[config.mk]
export PLATFORM = ihp-sg13g2
export DESIGN_NAME = ntt_coeff_loader
export DESIGN_NICKNAME = d
export VERILOG_FILES = /design/src/rtl/ntt_pkg.sv /design/src/rtl/coeff_mod_norm.sv /design/src/rtl/ntt_coeff_loader.sv
export SDC_FILE = /design/constraint.sdc
export NUM_CORES = 1
export LEC_CHECK = 0
export ABC_AREA = 1
export BUFFER_PORTS_ARGS = -buffer_cell sg13g2_buf_1
export CAP_MARGIN = 20
export CORE_MARGIN = 30
export CORE_UTILIZATION = 30
export DETAILED_ROUTE_END_ITERATION = 10
export HOLD_SLACK_MARGIN = 0.12
export PLACE_DENSITY = 0.51
export SYNTH_ARGS = -nofsm -noshare
export SYNTH_HDL_FRONTEND = slang
export SYNTH_HIERARCHICAL = 1
export SYNTH_SLANG_ARGS = --single-unit
[constraint.sdc]
create_clock -name clk -period 1 [get_ports clk]
set_input_delay 0 -clock clk [delete_from_list [all_inputs] [get_ports clk]]
set_output_delay 0 -clock clk [all_outputs]
set_load 0.005 [all_outputs]
[src/rtl/ntt_pkg.sv]
// Shared constants and the loader state encoding for the NTT front end.
//   NttN  : coefficients per polynomial
//   NttQ  : modulus q
//   NttDw : memory data width
//   NttAw : memory address width
package ntt_pkg;

   localparam int unsigned NttN  = 256;
   localparam int unsigned NttQ  = 8380417;
   localparam int unsigned NttDw = 24;
   localparam int unsigned NttAw = 16;

   typedef enum logic [2:0] {
      StIdle,
      StLoad,
      StFlush,
      StStart,
      StWait,
      StFin
   } loader_state_e;

endpackage

[src/rtl/coeff_mod_norm.sv]
// Combinational reduction of a signed coefficient into [0,q).
// Ports:
//   coeff_i      signed two's-complement coefficient, valid range [-q, q]
//   norm_o       normalised value; MSB always 0
//   range_err_o  (LOADER_RANGE_CHECK_EN only) coefficient outside [-q, q]
// Optional feature macro: LOADER_RANGE_CHECK_EN
module coeff_mod_norm #(
   parameter int unsigned DW = 24,
   parameter int unsigned Q  = 8380417
) (
   input  logic [DW-1:0] coeff_i,
`ifdef LOADER_RANGE_CHECK_EN
   output logic          range_err_o,
`endif
   output logic [DW-1:0] norm_o
);

   logic signed [DW:0] d_ext;
   logic signed [DW:0] q_ext;
   logic signed [DW:0] sum;
   logic               unused_sum_msbs;

   assign d_ext = $signed({coeff_i[DW-1], coeff_i});
   assign q_ext = $signed((DW+1)'(Q));

   always_comb begin
      sum = d_ext;
      if (d_ext < 0) begin
         sum = d_ext + q_ext;
      end else if (d_ext >= q_ext) begin
         sum = d_ext - q_ext;
      end
   end

   // Out-of-range inputs still produce a value below 2^(DW-1).
   assign norm_o          = {1'b0, sum[DW-2:0]};
   assign unused_sum_msbs = ^sum[DW:DW-1];

`ifdef LOADER_RANGE_CHECK_EN
   assign range_err_o = (d_ext < -q_ext) || (d_ext > q_ext);
`endif

endmodule

[src/rtl/ntt_coeff_loader.sv]
// Streams N signed coefficients into the NTT memory, then starts the NTT and waits for it.
// Ports:
//   clk, rst                  clock, asynchronous active-high reset
//   go                        one-cycle job request, honoured only when idle
//   in_valid/in_data/in_ready coefficient stream (transfer = in_valid & in_ready)
//   load_mem                  loader owns the memory port
//   A_load/D_load/WEB_load    registered memory write port (WEB_load active-low)
//   start_NTT                 one-cycle NTT start pulse
//   done_NTT                  NTT completion level, sampled only while waiting
//   busy                      high whenever not idle
//   done                      one-cycle job-complete pulse
//   err                       (LOADER_RANGE_CHECK_EN only) sticky out-of-range flag
// Optional feature macro: LOADER_RANGE_CHECK_EN
module ntt_coeff_loader
   import ntt_pkg::*;
#(
   parameter int unsigned N         = NttN,
   parameter int unsigned Q         = NttQ,
   parameter int unsigned AW        = NttAw,
   parameter int unsigned DW        = NttDw,
   parameter logic [AW-1:0] BASE_ADDR = '0
) (
   input  logic          clk,
   input  logic          rst,
   input  logic          go,
   input  logic          in_valid,
   input  logic [DW-1:0] in_data,
   output logic          in_ready,
   output logic          load_mem,
   output logic [AW-1:0] A_load,
   output logic [DW-1:0] D_load,
   output logic          WEB_load,
   output logic          start_NTT,
   input  logic          done_NTT,
   output logic          busy,
`ifdef LOADER_RANGE_CHECK_EN
   output logic          err,
`endif
   output logic          done
);

   localparam int unsigned CW = $clog2(N + 1);

   loader_state_e state_q, state_d;
   logic [CW-1:0] count_q, count_d;
   logic          web_q, web_d;
   logic [AW-1:0] addr_q, addr_d;
   logic [DW-1:0] data_q, data_d;
   logic [DW-1:0] norm_data;
   logic          xfer;

`ifdef LOADER_RANGE_CHECK_EN
   logic          err_q, err_d;
   logic          range_err;
`endif

   coeff_mod_norm #(
      .DW (DW),
      .Q  (Q)
   ) u_norm (
      .coeff_i     (in_data),
`ifdef LOADER_RANGE_CHECK_EN
      .range_err_o (range_err),
`endif
      .norm_o      (norm_data)
   );

   assign in_ready = (state_q == StLoad);
   assign xfer     = in_valid & in_ready;

   always_comb begin
      state_d = state_q;
      count_d = count_q;
      web_d   = 1'b1;
      addr_d  = addr_q;
      data_d  = data_q;
`ifdef LOADER_RANGE_CHECK_EN
      err_d   = err_q;
`endif
      unique case (state_q)
         StIdle: begin
            if (go) begin
               state_d = StLoad;
               count_d = '0;
`ifdef LOADER_RANGE_CHECK_EN
               err_d   = 1'b0;
`endif
            end
         end
         StLoad: begin
            if (xfer) begin
               web_d   = 1'b0;
               addr_d  = BASE_ADDR + AW'(count_q);
               data_d  = norm_data;
               count_d = count_q + 1'b1;
`ifdef LOADER_RANGE_CHECK_EN
               if (range_err) begin
                  err_d = 1'b1;
               end
`endif
               if (count_q == CW'(N - 1)) begin
                  state_d = StFlush;
               end
            end
         end
         // Last write is on the port this cycle; keep the memory one more cycle.
         StFlush: state_d = StStart;
         StStart: state_d = StWait;
         StWait: begin
            if (done_NTT) begin
               state_d = StFin;
            end
         end
         StFin:   state_d = StIdle;
         default: state_d = StIdle;
      endcase
   end

   always_ff @(posedge clk or posedge rst) begin
      if (rst) begin
         state_q <= StIdle;
         count_q <= '0;
         web_q   <= 1'b1;
         addr_q  <= '0;
         data_q  <= '0;
      end else begin
         state_q <= state_d;
         count_q <= count_d;
         web_q   <= web_d;
         addr_q  <= addr_d;
         data_q  <= data_d;
      end
   end

`ifdef LOADER_RANGE_CHECK_EN
   always_ff @(posedge clk or posedge rst) begin
      if (rst) begin
         err_q <= 1'b0;
      end else begin
         err_q <= err_d;
      end
   end

   assign err = err_q;
`endif

   assign load_mem  = (state_q == StLoad) || (state_q == StFlush);
   assign A_load    = addr_q;
   assign D_load    = data_q;
   assign WEB_load  = web_q;
   assign start_NTT = (state_q == StStart);
   assign busy      = (state_q != StIdle);
   assign done      = (state_q == StFin);

endmodule
## Word-level counts from Yosys, hierarchy flattened

Cells that the tools add are included.

- Register bits after elaboration: 45
- Output and inout port bits: 46
- Logic and storage cells: 40

- Add/sub/neg operators: 3
- Magnitude comparators: 2
- Equal/unequal tests: 10
- Mux-type cells: 12
- Bitwise logic cells: 1
- Reductions and logical operators: 7

Operators by type and width:

| operator | count |
|---|---|
| 23-bit 2-to-1 mux | 2 |
| 24-bit >= comparator (second input constant) | 1 |
| 24-bit by 1-bit less-than comparator with 1-bit output (second input constant) | 1 |
| 23-bit by 14-bit adder with 23-bit output (second input constant) | 1 |
| 23-bit by 14-bit subtractor with 23-bit output (second input constant) | 1 |
| 9-bit 2-to-1 mux | 2 |
| 9-bit one-hot mux with 2 select lines | 1 |
| 3-bit one-hot mux with 5 select lines | 1 |
| 3-bit 2-to-1 mux | 4 |
| 9-bit by 1-bit adder with 9-bit output (second input constant) | 1 |
| 9-bit by 8-bit equality test with 1-bit output (second input constant) | 1 |
| 3-bit by 2-bit equality test with 1-bit output (second input constant) | 2 |
| 3-bit equality test (second input constant) | 2 |
| 2-bit by 1-bit != test with 1-bit output (second input constant) | 2 |
| 2-bit != test (second input constant) | 2 |
| 4-bit AND reduction | 1 |
| 3-bit by 1-bit equality test with 1-bit output (second input constant) | 1 |
| 3-bit logical NOT | 1 |
| 3-bit AND reduction | 1 |
| 3-bit nonzero test | 1 |
| 1-bit 2-to-1 mux | 2 |
| 2-bit AND reduction | 1 |
| 2-bit nonzero test | 1 |
| 1-bit bitwise AND | 1 |
| 1-bit logical OR | 1 |

## Longest topological paths before layout

Gate-level depths: netlist (run 1).

- Word-level depth: 4
- Mapped depth: 13
- Gate-level depth less buffers: 13

## Cells and area by module

Netlist (run 1), hierarchy kept.

Modules (own cells, without submodules):

| module | instances | cells an instance | area an instance (µm²) |
|---|---|---|---|
| ntt_coeff_loader | 1 | 178 | 3607.0 |
| coeff_mod_norm | 1 | 143 | 1255.6 |

## Least setup slack after synthesis (run 1)

Ideal clock, no wire load.

- Path kind: input to register
- Start point: input port in_data[23]
- End point: register data_q[6] (netlist: D_load[6])
- Arrival: 922 ps
- Slack: -44 ps
- Stages on the path: 12
- Buffers on the path: 0
- Cells stage by stage: inv_2 > nand2_1 > nor2_1 > nand2_1 > nor2_2 > nand3_1 > nor3_2 > inv_1 > o21ai_1 > nand2_1 > xnor2_1 > mux2_1

- Cells in the longest elaborated chain, start to end: 3
- Elaborated cells on any way between the ends: 4
- Classes of those cells: order compare (2); mux (2)

RTL lines:

| item | RTL line | source |
|---|---|---|
| start, declared | ntt_coeff_loader.sv:27 | `input logic [DW-1:0] in_data,` |
| 24-bit >= comparator | coeff_mod_norm.sv:30 | `end else if (d_ext >= q_ext) begin` |
| 23-bit 2-to-1 mux | coeff_mod_norm.sv:30 |  |
| 23-bit 2-to-1 mux * | coeff_mod_norm.sv:28 | `if (d_ext < 0) begin` |
| via norm_data[6] | ntt_coeff_loader.sv:49 | `logic [DW-1:0] norm_data;` |
| end signal, assigned | ntt_coeff_loader.sv:131 | `data_q <= data_d;` |
| end, declared | ntt_coeff_loader.sv:48 | `logic [DW-1:0] data_q, data_d;` |

Mark *: on every way through the listed nets, which the timed path passes. The rest lies on a longest branch.
A chain may end at the register's enable or synchronous reset.

## Final worst setup path (run 1)

- Start point: register state_q[1]
- End point: register addr_q[1] (netlist: A_load[1])

- Cells in the longest elaborated chain, start to end: 3

RTL lines:

| item | RTL line | source |
|---|---|---|
| start, declared | ntt_coeff_loader.sv:44 | `loader_state_e state_q, state_d;` |
| start signal, assigned | ntt_coeff_loader.sv:121 | `state_q <= StIdle;` |
| start signal, assigned | ntt_coeff_loader.sv:127 | `state_q <= state_d;` |
| 3-bit by 1-bit equality test with 1-bit output * | ntt_coeff_loader.sv:68, ntt_coeff_loader.sv:80 |  |
| 1-bit bitwise AND | ntt_coeff_loader.sv:69 | `assign xfer = in_valid & in_ready;` |
| 2-bit AND reduction (no line) * | -- |  |
| end signal, assigned | ntt_coeff_loader.sv:130 | `addr_q <= addr_d;` |
| end, declared | ntt_coeff_loader.sv:47 | `logic [AW-1:0] addr_q, addr_d;` |

Mark *: on every way between the ends. The rest lies on a longest branch, timed or not.

==> flow_summary.json, run 1 <==
{
  "status": "completed",
  "dpl.hpwl_um": 9130,
  "syn_inst": 321,
  "die_area_sq_um": 35100,
  "report.final.slew_viol_count": 0,
  "drv_fanout": 0,
  "grt_max_degree": 9,
  "syn2layout_area_growth_pct": 39.6,
  "synth.most_common_cell": "nand2_1",
  "powerDensity_nw_per_um2": 981,
  "syn_area_per_cell_sq_um": 15.1,
  "cts_sinks": 46,
  "clock_latency_ns": 0.23,
  "cts_made_buffers": 9,
  "final.setup.tns_ns": 0,
  "synth.distinct_cells": 29,
  "cts_tree": "built",
  "synth_seq_area_share": 0.463,
  "floorplan.die.height_um": 187,
  "grt_overflow": 0,
  "die_x_um": 187,
  "setup_viol": 0,
  "dr.pass1.iters": 6,
  "vdd_drop_max_v": 0.0157,
  "critPathArrivalTime_ns": 1.09,
  "antenna_left": 0,
  "crit_fanout": 7,
  "power_uw": 6660,
  "wl_per_cell_um": 22.3,
  "cts_max_level": 3,
  "fin_skew_ns": 0.00570,
  "placed_cells": 461,
  "clock-root-buffer": "buf_4",
  "grt_pass1_vias": 2680,
  "synth_area_sq_um": 4860,
  "grt_pass1_wl_um": 17100,
  "cts_buffer_depth": 2,
  "maxCapViolCount": 0,
  "drc": 0,
  "grt_usage": 0.0424,
  "synth_ff_type": "dfrbpq_1",
  "vias": 2523,
  "path_class": "reg -> reg",
  "utilization": 0.429,
  "yosysWarnings": 4,
  "hold_viol_final": 0,
  "hold_path_class": "in -> reg",
  "path_clk_slew_ns": 0.05,
  "num_antenna_cells": 0,
  "final_cell_count_no_fill": 502,
  "drive_above_1_share": 0.181,
  "ioPinCount": 75,
  "rows": 33,
  "start_kind": "flip-flop",
  "initial_core_util": 0.308,
  "finalNetCount": 531,
  "leakagePower_uw": 0.598,
  "tightest_slew_ns": 0.257,
  "max_freq_ghz": 1.03,
  "tap-cell-count": 0,
  "synth_largest_area_cell": "dfrbpq_1",
  "drt-initial-drc-count": 64,
  "port_buffers": 67,
  "critPathRequiredTime_ns": 1.12,
  "wirelength_um": 11200,
  "cp-end-kind": "flip-flop",
  "synthTopCellsByCount": "nand2_1 (57), dfrbpq_1 (46), nor2_1 (36)",
  "synth_area_leaders": "dfrbpq_1 (46%), mux2_1 (9.7%), nand2_1 (8.5%), nor2_1 (5.4%), inv_1 (3.8%)",
  "viasPerCell": 5.03,
  "synth_seq_cells": 46,
  "fin_crit_ns": 0.973,
  "rsz0062_at_grt": "true",
  "core_area_sq_um": 15800,
  "gp_congestion": 0.543,
  "fin_crit_sh": 0.973,
  "yosysTopAreaCellShare": 0.463,
  "slew-limit-headroom": 0.898,
  "antenna_found_initial": 0
}
==> what timing repair did <==
action | CTS | global route
hold endpoints to repair | 11 | 4
pin swaps | 2 | 28
gates cloned | 0 | 0
hold buffers | 5 | 4
gates resized for setup | 0 | 55
setup buffers | 2 | 19
endpoints found under the setup margin | 2 | 37
==> critical path, stage by stage, from the launching register on <==
cell	delay [ns]
dfrbpq_2	0.19
nor2_2	0.10
nand2_2	0.08
nor2_2	0.12
buf_8	0.13
buf_1	0.08
mux2_1	0.16
==> cells by family after synthesis <==
| family | count (synthesis) | share of synthesized area |
|---|---|---|
| XOR/XNOR | 10 | 0.0299 |
| buffers and inverters | 52 | 0.0795 |
| multiplexers | 26 | 0.0970 |
| other | 2 | 0.00299 |
| AO/OA/AOI/OAI | 31 | 0.0601 |
| flip-flops | 46 | 0.463 |
| AND/OR/NAND/NOR | 154 | 0.267 |
==> state kept, by name (all words and copies together), names as in the netlist <==
name	count
A_load	9
D_load	24
WEB_load	1
count_q	9
state_q	3
==> cells in the final DEF, fill, tap and decap left out, drive strengths merged <==
master,instances
buf,177
nand2,62
dfrbpq,46
nor2,44
inv,41
mux2,26
nand3,19
a21oi,16
o21ai,12
dlygate4sd3,9
tielo,8
xnor2,8
nor2b,8
nor3,7
nand2b,6
nand4,5
a21o,3
xor2,2
nand3b,1
and2,1
and3,1
==> power by group <==
| group | switching, uW | internal [uW] |
|---|---|---|
| combinational | 924 | 1220 |
| clock | 431 | 338 |
| sequential | 222 | 3530 |
| total | 1580 | 5080 |
==> metal layers <==
layer   routed length [um]  vias up  GRT usage
Metal3                5520       21     0.0775
Metal5                   0        -          0
Metal2                5540     1089     0.0933
Metal4                 148        0          0
Metal1                   -     1413          -
==> stage by stage <==
| step | hold slack, ns | worst slack [ns] | instance area (sq um) |
|---|---|---|---|
| finish | 0.121 | 0.0266 | 6790 |
| global route | 0.150 | -0.0871 | 6790 |
| CTS | 0.121 | 0.00218 | 6210 |
| detailed placement | 0.240 | -0.234 | 5970 |
| global placement | 0.239 | -0.215 | 5970 |
| floorplan | 0.162 | -0.0271 | 4940 |
==> worst paths after layout <==
| kind | start | end | slack [ns] | cells past startpoint |
|---|---|---|---|---|
| max | state_q[1]$_DFFE_PP0P_ | A_load[1]$_DFFE_PP0P_ | 0.03 | 6 |
| min | in_data[12] | D_load[12]$_DFFE_PP0P_ | 0.12 | 5 |
| max reg2reg | state_q[1]$_DFFE_PP0P_ | A_load[1]$_DFFE_PP0P_ | 0.03 | 6 |
| min reg2reg | A_load[0]$_DFFE_PP0P_ | A_load[0]$_DFFE_PP0P_ | 0.30 | 2 |
| max in group asynchronous | rst | D_load[9]$_DFFE_PP0P_ | 0.26 | 4 |
| min in group asynchronous | rst | D_load[17]$_DFFE_PP0P_ | 0.43 | 3 |
==> final cells by class <==
cell class / instances / area, sq um
fillers: 1024 / 9020
multi-input cells: 221 / 2290
flip-flops and latches: 46 / 2260
repair buffers: 177 / 1790
inverters: 39 / 243
clock buffers: 9 / 131
tie cells: 8 / 58.1
clock inverters: 2 / 10.9
(Power assumes the default switching activity.)
==> run 2: changes to the inputs <==
- CORE_UTILIZATION: 30 -> 49
- MAX_ROUTING_LAYER: unset -> Metal4
- PLACE_DENSITY: 0.51 -> 0.77
==> run 2 against run 1 <==
Net effect: largest cell class unchanged; critical endpoint is now count_q[4]$_DFFE_PP0P_; sequential share of layout area is 0.19 points lower; the flow now finishes with violations (negative setup slack); sequential power hardly changed; non-clock buffer count grew 2; register-to-register slack worse by 0.06 ns; power up 2.5%; highest routed layer unchanged; utilization rose by 27 points; first-iteration DRC count is 58% higher; worst hold slack better by 0.027 ns; combinational power up 8%; die area is 27% lower; design area rose by 0.59%.
==> flow_summary.json, run 2 (synthesis gave the netlist of run 1 again) <==
{
  "antenna_left": 0,
  "path_class": "reg -> reg",
  "layout_common_cells": "buf_1 (141), dfrbpq_1 (43), nand2_1 (42)",
  "powerDensity_nw_per_um2": 1000,
  "max_freq_ghz": 0.965,
  "largest_reg_flops": 24,
  "status": "finished with violations",
  "critPathArrivalTime_ns": 1.13,
  "final_common_cell": "buf_1",
  "pre_cts_slack_ns": -0.222,
  "die_area_sq_um": 25500,
  "tightest_slew_ns": 0.233,
  "vdd_drop_max_v": 0.0390,
  "maxCapViolCount": 0,
  "num_antenna_cells": 0,
  "cts_buffer_depth": 2,
  "vias": 2566,
  "core_area_sq_um": 9770,
  "fin_crit_ns": 1.04,
  "cts_sinks": 46,
  "hold_slack_ns": 0.147,
  "antenna_found_initial": 0,
  "viasPerCell": 5.09,
  "path_clk_slew_ns": 0.05,
  "drc": 0,
  "dpl.hpwl_um": 8740,
  "crit_fanout": 5,
  "clock_latency_ns": 0.22,
  "drive_above_1_share": 0.196,
  "violations": "negative setup slack",
  "cts_tree": "built",
  "slowest_delay_ns": 0.20,
  "tap-cell-count": 0,
  "floorplan.die.height_um": 160,
  "r2r_slack_ns": -0.04,
  "grt_pass1_vias": 2513,
  "initial_core_util": 0.498,
  "slew-limit-headroom": 0.907,
  "finalWorstSetupSlack_ns": -0.0363,
  "port_buffers": 67,
  "cp-end-kind": "flip-flop",
  "fin_skew_ns": 0.00573,
  "wl_metal2_um": 6010,
  "path_cells": "nor2_2, buf_1, nand3_1, nand3_1, nor2b_2, buf_1, nor2_1, nor3_1",
  "drv_fanout": 0,
  "report.final.slew_viol_count": 0,
  "grt_usage": 0.0780,
  "clock-root-buffer": "buf_4",
  "hold_path_class": "in -> reg",
  "drt-initial-drc-count": 101,
  "rsz0062_at_grt": "true",
  "fin_crit_sh": 1.04,
  "hold_viol_final": 0,
  "cts_made_buffers": 9,
  "rows": 26,
  "ioPinCount": 75,
  "dr_wl_metal4_um": 178,
  "wirelength_um": 11000,
  "die_x_um": 160,
  "grt_pass1_wl_um": 16400,
  "syn2layout_area_growth_pct": 40.4,
  "finalNetCount": 533,
  "gp_congestion": 0.675,
  "crit_slowest_cell": "dfrbpq_2",
  "grt_overflow": 0,
  "wl_per_cell_um": 21.9,
  "grt_max_degree": 9,
  "dr.pass1.iters": 4,
  "start_kind": "flip-flop",
  "cts_max_level": 3,
  "critPathRequiredTime_ns": 1.09,
  "leakagePower_uw": 0.225,
  "wl_metal3_um": 4840,
  "setup_viol": 7
}
-- run 2: critical path, delay by kind of cell, from the launching register on --
kind | cells | cell delay, ns
buffers and inverters | 2 | 0.17
and+or+nand+nor | 6 | 0.54
DFF | 1 | 0.20
-- run 2: power by group --
part	switching [uW]	internal, uW
combinational	1020	1300
clock	392	337
sequential	251	3530
total	1660	5160
-- run 2: stage by stage --
stage	cells	area, sq um	util	TNS, ns	total power (uW)
after floorplan	327	4940	-	-0.123	4790
after global routing	504	6830	0.699	-1.99	7240
after detailed placement	461	5910	0.605	-3.47	5680
after CTS	484	6220	0.637	-0.0114	6480
after global placement	461	5910	0.605	-2.63	5590
final	504	6830	0.699	-0.110	6830
-- run 2: final cells by class --
cell class,count,area (sq um)
Clock inverter,2,10.9
Timing Repair Buffer,179,1780
Clock buffer,9,131
Sequential cell,46,2260
Tie cell,8,58.1
Fill cell,516,2940
Inverter,39,252
Multi-Input combinational cell,221,2340
-- run 2: worst paths after layout --
| kind | start | endpoint | cells after the start |
|---|---|---|---|
| setup / recovery | state_q[1]$_DFFE_PP0P_ | count_q[4]$_DFFE_PP0P_ | 8 |
| hold / removal | in_data[17] | D_load[17]$_DFFE_PP0P_ | 5 |
| setup reg to reg | state_q[1]$_DFFE_PP0P_ | count_q[4]$_DFFE_PP0P_ | 8 |
| hold reg to reg | count_q[6]$_DFFE_PP0P_ | count_q[6]$_DFFE_PP0P_ | 2 |
| max in group asynchronous | rst | count_q[5]$_DFFE_PP0P_ | 4 |
| min in group asynchronous | rst | D_load[1]$_DFFE_PP0P_ | 3 |
-- run 2: routing by layer --
metal | part of all wire | track usage
Metal4 | 0.016 | 0
Metal5 | 0 | -
Metal2 | 0.54 | 0.140
Metal3 | 0.44 | 0.0902
-- run 2: what timing repair did --
action,4_1_cts,5_1_grt
hold buffers,6,4
gates resized for setup,7,66
endpoints found under the setup margin,10,40
pin swaps,3,27
setup buffers,6,21
endpoints found under the hold margin,7,4
==> run 3: changes to the inputs <==
- ABC_AREA: 1 -> 0
==> run 3 against run 2 <==
Net effect: the flow now finishes without violations; worst setup slack better by 0.058 ns; global-route usage is 0.10 points higher; synthesized cell count decreased by 14%; design area down 11%; power is 0.66% lower; flip-flop and latch count stayed put; critical path type is now in -> reg.
==> flow_summary.json, run 3 <==
{
  "finalNetCount": 451,
  "final_common_cell": "buf_1",
  "syn2layout_area_growth_pct": 23.9,
  "cp-end-kind": "flip-flop",
  "viasPerCell": 5.83,
  "cts_sinks": 46,
  "vias": 2462,
  "wl_metal3_um": 4670,
  "vdd_drop_max_v": 0.00918,
  "powerDensity_nw_per_um2": 1120,
  "num_antenna_cells": 0,
  "synth_seq_area_share": 0.460,
  "grt_pass1_vias": 2522,
  "synth.most_common_cell": "dfrbpq_1",
  "synth_area_leaders": "dfrbpq_1 (46%), mux2_1 (13%), xor2_1 (4.4%), nor2_1 (3.4%), nand2_1 (3.1%)",
  "syn_area_per_cell_sq_um": 17.8,
  "layout_common_cells": "buf_1 (125), dfrbpq_1 (44), mux2_1 (36)",
  "status": "completed",
  "drv_fanout": 0,
  "final.setup.tns_ns": 0,
  "yosysTopAreaCellShare": 0.460,
  "critPathRequiredTime_ns": 1.12,
  "dpl.hpwl_um": 8770,
  "wl_metal2_um": 5520,
  "wirelength_um": 10600,
  "max_freq_ghz": 1.02,
  "final_cell_count_no_fill": 422,
  "drt-initial-drc-count": 169,
  "fin_crit_ns": 0.978,
  "start_kind": "input port",
  "clock_latency_ns": 0.23,
  "grt_usage": 0.0790,
  "hold_viol_final": 0,
  "leakagePower_uw": 0.263,
  "hold_path_class": "in -> reg",
  "drc": 0,
  "port_buffers": 67,
  "setup_viol": 0,
  "synth_ff_type": "dfrbpq_1",
  "maxCapViolCount": 0,
  "synth.distinct_cells": 36,
  "grt_max_degree": 9,
  "placed_cells": 405,
  "tap-cell-count": 0,
  "dr.pass1.iters": 4,
  "clock-root-buffer": "buf_4",
  "cts_made_buffers": 9,
  "wl_per_cell_um": 25.2,
  "yosysWarnings": 4,
  "tightest_slew_ns": 0.219,
  "largest_reg_flops": 24,
  "report.final.slew_viol_count": 0,
  "crit_fanout": 8,
  "die_area_sq_um": 25600,
  "multi_input_area_sq_um": 2310,
  "floorplan.die.height_um": 160,
  "synth_seq_cells": 46,
  "slew-limit-headroom": 0.913,
  "gp_congestion": 0.669,
  "cts_tree": "built",
  "antenna_found_initial": 0,
  "fin_skew_ns": 0.00887,
  "antenna_left": 0,
  "cts_buffer_depth": 2,
  "synth_area_sq_um": 4900,
  "rows": 26,
  "utilization": 0.622,
  "synth_largest_area_cell": "dfrbpq_1",
  "regArea_sq_um": 2260,
  "topRoutingLayerUsed": "Metal4",
  "fill_cells": 511,
  "drive_above_1_share": 0.0972,
  "dr_wl_metal4_um": 424,
  "grt_overflow": 0,
  "ioPinCount": 75,
  "critPathArrivalTime_ns": 1.09,
  "path_clk_slew_ns": 0.05,
  "path_class": "in -> reg",
  "grt_pass1_wl_um": 16600,
  "syn_inst": 276,
  "die_x_um": 160,
  "cts_max_level": 3,
  "initial_core_util": 0.502,
  "fin_crit_sh": 0.978,
  "core_area_sq_um": 9770,
  "synthTopCellsByCount": "dfrbpq_1 (46), mux2_1 (36), nor2_1 (23)"
}
[run 3: changes by cell type after synthesis, sizes merged, moves of 6 or more]
| cell | previous run | this run |
|---|---|---|
| a21oi | 16 | 3 |
| buf | 13 | 19 |
| inv | 39 | 12 |
| mux2 | 26 | 37 |
| nand2 | 62 | 22 |
| nor2 | 44 | 24 |
| xor2 | 2 | 15 |
[run 3: kinds of logic after synthesis]
| kind of cell | count (synthesis) | share of synthesized area |
|---|---|---|
| buffers and inverters | 31 | 0.0696 |
| AND/OR/NAND/NOR | 119 | 0.228 |
| other | 2 | 0.00296 |
| flip-flops | 46 | 0.460 |
| AO/OA/AOI/OAI | 20 | 0.0396 |
| multiplexers | 37 | 0.137 |
| XOR/XNOR | 21 | 0.0622 |
[run 3: report_power, final]
part	switching [uW]	internal, uW	total [uW]
clock	403	337	740
combinational	995	1270	2260
sequential	257	3520	3780
total	1650	5130	6780
[run 3: layer usage]
metal	up-vias	GRT usage
Metal3	69	0.0912
Metal5	-	-
Metal1	1272	-
Metal2	1121	0.142
Metal4	0	0.000868
[run 3: timing repair]
| item | 4_1_cts | 5_1_grt |
|---|---|---|
| gates cloned | 0 | 0 |
| setup buffers | 0 | 1 |
| endpoints found under the setup margin | 1 | 6 |
| pin swaps | 0 | 1 |
| gates resized for setup | 1 | 5 |
| endpoints found under the hold margin | 6 | 1 |
| hold buffers | 4 | 1 |
[run 3: critical path, cell delays in order]
cell,delay [ns]
dlygate4sd3_1,0.36
buf_1,0.11
nand2_2,0.08
nor3_2,0.10
buf_2,0.17
buf_8,0.12
mux2_1,0.16
[run 3: cell type report]
cell class              count  share of cell area
multi-input cells         197               0.380
flip-flops and latches     46               0.372
repair buffers            148               0.204
clock buffers               9              0.0215
inverters                  12              0.0111
tie cells                   8             0.00956
clock inverters             2             0.00179
[run 3: final timing paths]
kind	start	to	slack (ns)	cells after the start
max	in_valid	D_load[10]$_DFFE_PP0P_	0.02	7
min	in_data[19]	D_load[19]$_DFFE_PP0P_	0.15	5
max reg2reg	state_q[0]$_DFFE_PP0P_	D_load[10]$_DFFE_PP0P_	0.07	5
min reg2reg	A_load[4]$_DFFE_PP0P_	A_load[4]$_DFFE_PP0P_	0.32	1
max in group asynchronous	rst	D_load[5]$_DFFE_PP0P_	0.25	5
min in group asynchronous	rst	state_q[2]$_DFFE_PP0P_	0.38	3
[run 3: stage by stage]
stage	setup WS [ns]	hold WS, ns	total power [uW]	area [sq um]
4_1_cts	0.0356	0.125	6850	6020
5_1_grt	-0.00497	0.149	7160	6070
3_5_place_dp	-0.168	0.239	6090	5810
2_1_floorplan	0.0573	0.162	5290	4950
3_3_place_gp	-0.125	0.243	6010	5810
6_report	0.0215	0.146	6780	6070
